File: src/rtl/piso_serializer.sv
// Parallel-in/serial-out stage with a one-word holding buffer, valid/ready on both sides.
// Words stream back to back: a held word moves into the shifter on the last-bit transfer.
module piso_serializer #(
  parameter int WIDTH     = 4,
  parameter bit MSB_FIRST = 1'b1
) (
  input  logic             clk,
  input  logic             rst,
  input  logic [WIDTH-1:0] in_data,
  input  logic             in_valid,
  output logic             in_ready,
  output logic             ser_out,
  output logic             ser_valid,
  input  logic             ser_ready,
  output logic             ser_last,
  output logic             busy
);

  localparam int CNT_W = (WIDTH > 2) ? $clog2(WIDTH) : 1;
  localparam logic [CNT_W-1:0] CNT_LAST = CNT_W'(WIDTH - 1);

  typedef enum logic {IDLE = 1'b0, SHIFT = 1'b1} state_t;

  state_t           state;
  logic [WIDTH-1:0] shift_reg;
  logic [WIDTH-1:0] hold_buf;
  logic             hold_full;
  logic [CNT_W-1:0] count;

  logic             accept;
  logic             xfer;
  logic             last_xfer;
  logic [WIDTH-1:0] shifted;

  assign in_ready  = ~hold_full & ~rst;
  assign ser_valid = (state == SHIFT);
  assign ser_last  = (state == SHIFT) && (count == CNT_LAST);
  assign ser_out   = MSB_FIRST ? shift_reg[WIDTH-1] : shift_reg[0];
  assign busy      = ser_valid | hold_full;

  assign accept    = in_valid & in_ready;
  assign xfer      = ser_valid & ser_ready;
  assign last_xfer = xfer & ser_last;

  // Shift toward the output end, zero fill.
  assign shifted = MSB_FIRST ? {shift_reg[WIDTH-2:0], 1'b0}
                             : {1'b0, shift_reg[WIDTH-1:1]};

  always_ff @(posedge clk) begin
    if (rst) begin
      state     <= IDLE;
      shift_reg <= '0;
      hold_buf  <= '0;
      hold_full <= 1'b0;
      count     <= '0;
    end else begin
      case (state)
        IDLE: begin
          if (accept) begin
            shift_reg <= in_data;
            count     <= '0;
            state     <= SHIFT;
          end
        end
        SHIFT: begin
          if (last_xfer) begin
            count <= '0;
            if (hold_full) begin
              shift_reg <= hold_buf;
              hold_full <= 1'b0;
            end else if (accept) begin
              shift_reg <= in_data;
            end else begin
              shift_reg <= '0;
              state     <= IDLE;
            end
          end else begin
            if (xfer) begin
              shift_reg <= shifted;
              count     <= count + CNT_W'(1);
            end
            // in_ready is low whenever hold_full is set, so this never overwrites
            if (accept) begin
              hold_buf  <= in_data;
              hold_full <= 1'b1;
            end
          end
        end
        default: state <= IDLE;
      endcase
    end
  end

endmodule

File: config.mk
export PLATFORM = asap7
export DESIGN_NAME = piso_serializer
export DESIGN_NICKNAME = d
export VERILOG_FILES = /design/src/rtl/piso_serializer.sv
export SDC_FILE = /design/constraint.sdc
export NUM_CORES = 1
export LEC_CHECK = 0
export BUFFER_PORTS_ARGS = -buffer_cell BUFx3_ASAP7_75t_R
export CAP_MARGIN = 15
export CORE_MARGIN = 1
export CORE_UTILIZATION = 50
export CORNER = BC
export CTS_BUF_LIST = BUFx16f_ASAP7_75t_R
export DETAILED_ROUTE_END_ITERATION = 7
export PLACE_DENSITY = 0.69
export SYNTH_ARGS = -nofsm -noshare
export SYNTH_HDL_FRONTEND = slang
export SYNTH_SLANG_ARGS = --single-unit
File: constraint.sdc
# times in ps, capacitances in fF
create_clock -name clk -period 190 [get_ports clk]
set_input_delay 28.5 -clock clk [delete_from_list [all_inputs] [get_ports clk]]
set_output_delay 28.5 -clock clk [all_outputs]
set_load 5 [all_outputs]
**Word level (Yosys, flattened, before mapping)**

Cells that the tools add are included.

- $add $sub $neg: 1
- Muxes and demuxes: 16
- Eq/ne operators: 3
- Reductions and logical operators: 5
- Bitwise gates (word level): 9

Operator list:

| kind | count |
|---|---|
| $mux 4 | 5 |
| $pmux 4 s2 | 1 |
| $mux 2 | 3 |
| $mux 1 | 5 |
| $and 1x1->1 | 4 |
| $not 1->1 | 4 |
| $pmux 2 s2 | 1 |
| $reduce_and 2->1 | 2 |
| $ne 3x1->1 const B | 1 |
| $reduce_and 3->1 | 1 |
| $add 2x1->2 const B | 1 |
| $eq 2x2->1 const B | 1 |
| $ne 2x2->1 const B | 1 |
| $pmux 1 s2 | 1 |
| $reduce_bool 2->1 | 1 |
| $logic_and 1x1->1 | 1 |
| $or 1x1->1 | 1 |

- Register bits: 12
- Input port bits: 8
- Output and inout port bits: 5
- Logic and storage cells: 39

**Logic depth before layout (Yosys ltp)**

Gate-level depths: netlist of the first run.

- Depth after elaboration: 7
- Gate-level depth with buffers: 7
- Gate-level depth less buffers: 5

**Least setup slack after synthesis of the first run**

Ideal clock, no wire load.

- Path type: register to register
- From: register state, in the netlist ser_valid
- To: register hold_buf[2]
- Buffers on the path: 1
- Setup time: 15.2 ps
- Arrival: 159.7 ps
- Setup slack: 15.1 ps
- Required time: 174.8 ps
- Clock period less this slack: 174.9 ps
- Cell stages (with the launch flop): 7
- Cell sequence: DFFHQNx1 > INVx3 > AND4x2 > OR5x1 > BUFx6f > NAND2x1 > OA211x2

- Longest elaborated chain between the ends: 4
- Elaborated cells on any way between the ends: 5
- Classes of those cells: 3 x bitwise; 2 x reduce/logical

Ends and longest elaborated chain:

| what | line | RTL |
|---|---|---|
| start: declaration | 24 | `state_t state;` |
| start signal: assignment | 51 | `state <= IDLE;` |
| start signal: assignment | 62 | `state <= SHIFT;` |
| start signal: assignment | 75 | `state <= IDLE;` |
| $and 1x1->1 / $logic_and 1x1->1 (equally long branches) | 42, 37 |  |
| $and 1x1->1 | 43 | `assign last_xfer = xfer & ser_last;` |
| $not 1->1 (no source line) | -- |  |
| $reduce_and 3->1 (no source line) * | -- |  |
| end signal: assignment | 84 | `hold_buf <= in_data;` |
| end: declaration | 26 | `logic [WIDTH-1:0] hold_buf;` |

Mark *: on every way between the ends. The rest lies on a longest branch, timed or not.
A chain may end at the register's enable or synchronous reset.

**Worst setup path after layout of the first run**

- From: register state, in the netlist ser_valid
- To: register hold_buf[1]

Same word-level chain as after synthesis.

==> impl_results.md, run 1 <==
- All-Layer GR Usage: 5.59%
- Peak VDD IR: 11200 uV
- Max_slew headroom: 84.7%
- Fin util: 66.9%
- CTS Buffer Depth: 2
- Crit-path cells: INVx3, AND4x2, OR5x1, NAND2x1, OA211x2
- Crit path depth: 5
- Share of power burned in combinational logic: 18.1%
- Psw: 83.0 uW
- Design Area, Final: 12.6 um2
- Commonest cells post-synth: DFFHQNx1 (12), INVx1 (10), OA211x2 (8)
- Setup TNS Final: 0 ps
- Final Setup Violations: 0
- Status: finished, final reports clean
- Min-delay worst type: in2reg
- Syn_nets: 87
- TritonCTS clock tree: built
- Yosys reg bits: 12
- Number of routed nets with antenna violations: 0
- Clock slew at reported path FFs: 6 ps
- Seq/Total Area, Yosys: 35.5%
- Wirelength per Cell: 1.30 um
- Share of layout cells above drive strength 1: 40.4%
- Post-route setup slack: 17.8 ps
- Post-Syn Instances: 79
- Critical path endpoint category: flip-flop
- WL final: 164 um
- Max-cap violations: 0
- Clk network pwr share: 50.6%
- Minimum setup slack after placement: 16.2 ps
- IO Pins: 13
- Int Pwr: 284 uW
- CP arrival: 189 ps
- Routability cong.: 0.512
- Placement Cell Area: 11.7 um2
- Simple-gate share of the synthesized area: 25.1%
- Sink Count: 12
- CP max-delay cell: OR5x1
- Postcts setup bufs: 0
- Power per cell area: 29000 mW/mm2
- Slowest Stage Delay on Critical Path: 52 ps
- Die ar.: 41.5 um2
- Clk Latency, worst-skew pair: 27 ps
- WS Path Type: reg2reg
- Critical path fanouts, max: 8
- Top area cells in the synthesized netlist: DFFHQNx1 (36%), OA211x2 (9.5%), AOI21x1 (7.1%)
- Number of I/O port buffers: 12
- Hold buffers post-CTS: 0
- Seq pwr share: 31.2%
- Largest net degree at the start of global routing: 10
- Non-Filler Instances: 126
- Skew final: 1.02 ps
- H-tree depth: 1
- Switching share of power: 22.6%
- Max Fclk: 5.81 GHz
- Post-synth ARST share: 0%
- Antenna diodes: 0
- Worst Reg2Reg Path Length in Cells: 5
- Die width: 6.44 um
- Ys Warns: 1
- Num CTS Buffers: 3
- Hold Path Stages: 2
- Grt total ovfl: 0
- Largest family of logic cells by synthesized area: compound AO/OA/AOI/OAI gates
- Die H: 6.44 um
- Fill count: 121
- Final worst path period need: 172 ps
- CP top delay family: simple AND/OR/NAND/NOR gates
- Resize count post-CTS: 0
- DP Cell Count: 123
- Synth top area share: 35.5%
- Worst Max-Slew Pin Slew: 49.0 ps
- Fraction of the cycle the final worst path needs: 90.6%
- Post-synthesis xor/xnor area fraction: 1.63%
- DP Wirelength: 133 um
- Root buffer cell: BUFx16f
- Syn Area/Cell: 0.125 um2
- NumNets Final: 104
- Vias in the first global route: 709
- Detailed-route via count: 721
- Distinct cells, synth: 24
- Initial detailed-routing violation count: 7
- Syn-to-layout area delta: 28.3%
- Primary FF master, synth: DFFHQNx1
- Initial Utilization: 52.2%
- Largest area contributor in the netlist: DFFHQNx1
- Row cnt: 16
- DRC: 0
- CP required: 207 ps
- Vias/cell: 5.72
- Drt first pass iters: 2
- Total leakage power: 0.00770 uW
- Crit path buf inv count: 1
- First-pass GRT wire length: 298 um
- Compound-Gate Fraction of Synth Area: 25.1%
- Core Box Area: 18.9 um2
- Most frequent cell after synthesis: DFFHQNx1
- Crit path launch type: flip-flop
- Adder-Cell Fraction of Synth Area: 0%
- Final hold viol count: 0
- RSZ-0062 raised after global routing: false
- Fin. max-slew vios: 0
- Cell area after synthesis: 9.86 um2
area by class of cell:
| class | instances | area (um2) | area share, % |
|---|---|---|---|
| multi-input cells | 49 | 5.12 | 40.5 |
| flip-flops and latches | 12 | 3.50 | 27.7 |
| repair buffers | 17 | 1.49 | 11.8 |
| clock buffers | 3 | 0.962 | 7.61 |
| well taps | 32 | 0.933 | 7.38 |
| inverters | 13 | 0.642 | 5.07 |
stage by stage:
| stage | power (uW) | hold WS, ps |
|---|---|---|
| finish | 367 | 14.1 |
| CTS | 369 | 14.2 |
| floorplan | 169 | 31.1 |
| global placement | 182 | 40.7 |
| global route | 376 | 14.8 |
| detailed placement | 183 | 40.7 |
power groups by stage:
stage	combinational, uW	clock (uW)	sequential [uW]
after floorplan	54.2	0	114
after global placement	66.2	0	116
after detailed placement	66.7	0	116
after CTS	66.7	187	115
after global routing	69.8	191	115
final	66.4	186	115
placed cells by master (no fill, tap or decap):
cell,Yosys,final
AND4x1,1,1
AOI211x1,1,1
NAND2x1,7,7
AOI21x1,6,6
OA21x2,2,2
AND4x2,1,1
NOR2x1,2,2
AND2x2,1,1
OR3x1,5,5
OR3x2,1,1
INVx3,2,2
AND3x1,2,2
INVx2,1,1
AO32x1,1,1
BUFx16f,0,3
OA211x2,8,8
AO21x1,4,4
OR5x1,5,5
BUFx3,0,17
DFFHQNx1,12,12
INVx1,10,10
OR2x2,1,1
XOR2x2,1,1
worst paths after layout:
check | start | slack (ps) | endpoint
worst max-delay path | ser_valid | 18 | hold_buf[1]
worst min-delay path | rst | 14 | count[1]
worst max register to register | ser_valid | 18 | hold_buf[1]
worst min register to register | shift_reg[0] | 41 | shift_reg[0]
per-layer routing:
metal | GRT usage (%) | routed length (um) | vias up
M4 | 2.32 | 10 | 14
M6 | 0 | 0 | 0
M1 | - | - | 309
M3 | 10.4 | 75 | 33
M7 | 0 | 0 | -
M5 | 3.00 | 8 | 0
M2 | 11.9 | 69 | 365
cells by family after synthesis:
logic type | count (synthesis)
DFF | 12
buffers and inverters | 18
and+or+nand+nor | 26
AOI/OAI and AO/OA | 22
xor gates and xnor gates | 1
No activity file was read; power rests on OpenSTA's default activity.
==> inputs of run 2 (changes only) <==
PLACE_DENSITY = 0.73   (was 0.69)
==> impl_results.md, run 2 (synthesis gave the netlist of run 1 again) <==
- CP required: 207 ps (about the same)
- Final hold slack: 14.4 ps (was 14.1 ps)
- Worst Max-Slew Pin Slew: 48.0 ps (was 49.0 ps)
- DRC: 0 (unchanged)
- Skew final: 0.716 ps (was 1.02 ps)
- Detailed-route via count: 736 (was 721)
- Num CTS Buffers: 3 (unchanged)
- Total Power: 370 uW (was 367 uW)
- Min-delay worst type: in2reg (unchanged)
- Fin. max-slew vios: 0 (unchanged)
- Postcts setup bufs: 0 (unchanged)
- Max_slew headroom: 85.0% (was 84.7%)
- DP Wirelength: 146 um (was 133 um)
- Initial detailed-routing violation count: 31 (was 7)
- WS Path Type: reg2reg (unchanged)
- Share of layout cells above drive strength 1: 41.1% (was 40.4%)
- Die H: 6.44 um (unchanged)
- Final worst path period need: 165 ps (was 172 ps)
- Final hold viol count: 0 (unchanged)
- Critical path endpoint category: flip-flop (unchanged)
- H-tree depth: 1 (unchanged)
- Final Setup Violations: 0 (unchanged)
- Peak VDD IR: 8790 uV (was 11200 uV)
- WL final: 178 um (was 164 um)
- Die width: 6.44 um (unchanged)
- Placement Cell Area: 11.8 um2 (was 11.7 um2)
- CP arrival: 182 ps (was 189 ps)
- Number of I/O port buffers: 12 (unchanged)
- Initial Utilization: 52.2% (unchanged)
- Power per cell area: 29100 mW/mm2 (was 29000 mW/mm2)
- Status: finished, final reports clean (unchanged)
- Routed length on M4: 13 um (was 10 um)
- Sink Count: 12 (unchanged)
- Row cnt: 16 (unchanged)
- Wirelength per Cell: 1.40 um (was 1.30 um)
- Design Area, Final: 12.7 um2 (was 12.6 um2)
- Fin util: 67.4% (was 66.9%)
- Wl on M2: 67 um (was 69 um)
- NumNets Final: 105 (was 104)
- Vias/cell: 5.80 (was 5.72)
- Largest net degree at the start of global routing: 10 (unchanged)
- Die ar.: 41.5 um2 (unchanged)
- IO Pins: 13 (unchanged)
- Core Box Area: 18.9 um2 (unchanged)
- Clk Latency, worst-skew pair: 27 ps (about the same)
- Hold buffers post-CTS: 0 (unchanged)
- Vias in the first global route: 721 (was 709)
- Commonest non-fill, non-tap cell in the layout: BUFx3 (unchanged)
- RR Startpoint: ser_valid (unchanged)
- Crit path from: ser_valid (unchanged)
- Crit path launch type: flip-flop (unchanged)
- All-Layer GR Usage: 5.85% (was 5.59%)
- Max Fclk: 6.06 GHz (was 5.81 GHz)
- Total leakage power: 0.00777 uW (was 0.00770 uW)
- M3 Routed Length: 88 um (was 75 um)
- Clock slew at reported path FFs: 6 ps (about the same)
- Critical path fanouts, max: 9 (was 8)
- Syn-to-layout area delta: 29.1% (was 28.3%)
- First-pass GRT wire length: 303 um (was 298 um)
- Drt first pass iters: 3 (was 2)
- Max-cap violations: 0 (unchanged)
- Most frequent cells in the layout: BUFx3 (18), DFFHQNx1 (12), INVx1 (10), OA211x2 (8), NAND2x1 (7) (was BUFx3 (17), DFFHQNx1 (12), INVx1 (10), OA211x2 (8), NAND2x1 (7))
- Root buffer cell: BUFx16f (unchanged)
- Hold path start: rst (unchanged)
- Grt total ovfl: 0 (unchanged)
- Number of routed nets with antenna violations: 0 (unchanged)
- TritonCTS clock tree: built (unchanged)
- CTS Buffer Depth: 2 (unchanged)
- Resize count post-CTS: 0 (unchanged)
- Antenna diodes: 0 (unchanged)
- Setup TNS Final: 0 ps (unchanged)
- Fraction of the cycle the final worst path needs: 86.9% (was 90.6%)
- Top Layer Used: M5 (unchanged)
- RSZ-0062 raised after global routing: false (unchanged)
- Routability cong.: 0.543 (was 0.512)
[run 2: changes by cell type in the layout (fill, tap and decap cells not counted)]
cell,before,now
BUFx3,17,18
[run 2: report_power, final]
group          internal [uW]  leakage, uW  switching, uW
Combinational           33.3      0.00484           34.5
Clock                    144     0.000978           43.6
Sequential               108      0.00195           6.79
[run 2: through the flow]
stage | cells | setup slack (ps)
5_1_grt | 127 | 19.5
3_5_place_dp | 124 | 22.3
6_report | 127 | 24.9
4_1_cts | 127 | 25.0
3_3_place_gp | 124 | 24.5
2_1_floorplan | 79 | 15.1
[run 2: path summary, 6_finish.rpt]
check	to	slack, ps	depth (start not counted)
worst min register to register	shift_reg[0]	41	1
worst min-delay path	count[1]	14	2
worst max-delay path	hold_buf[1]	25	4
worst max register to register	hold_buf[1]	25	4
[run 2: area by class of cell]
type,instances,area [um2]
clock buffer,3,0.962
fill,103,6.17
inverter,13,0.642
multi-input combinational,49,5.12
sequential,12,3.50
tap,32,0.933
timing repair buffer,18,1.57
[run 2: routing by layer]
metal | up-vias | GRT usage, %
M1 | 311 | -
M2 | 375 | 11.8
M3 | 38 | 11.4
M4 | 12 | 2.22
M5 | 0 | 3.31
M6 | 0 | 0
M7 | - | 0
[run 2: critical path, cell delays in order (launching register included)]
cell      delay (ps)
DFFHQNx1          44
BUFx3             24
OR5x1             50
NAND2x1           14
OA211x2           21
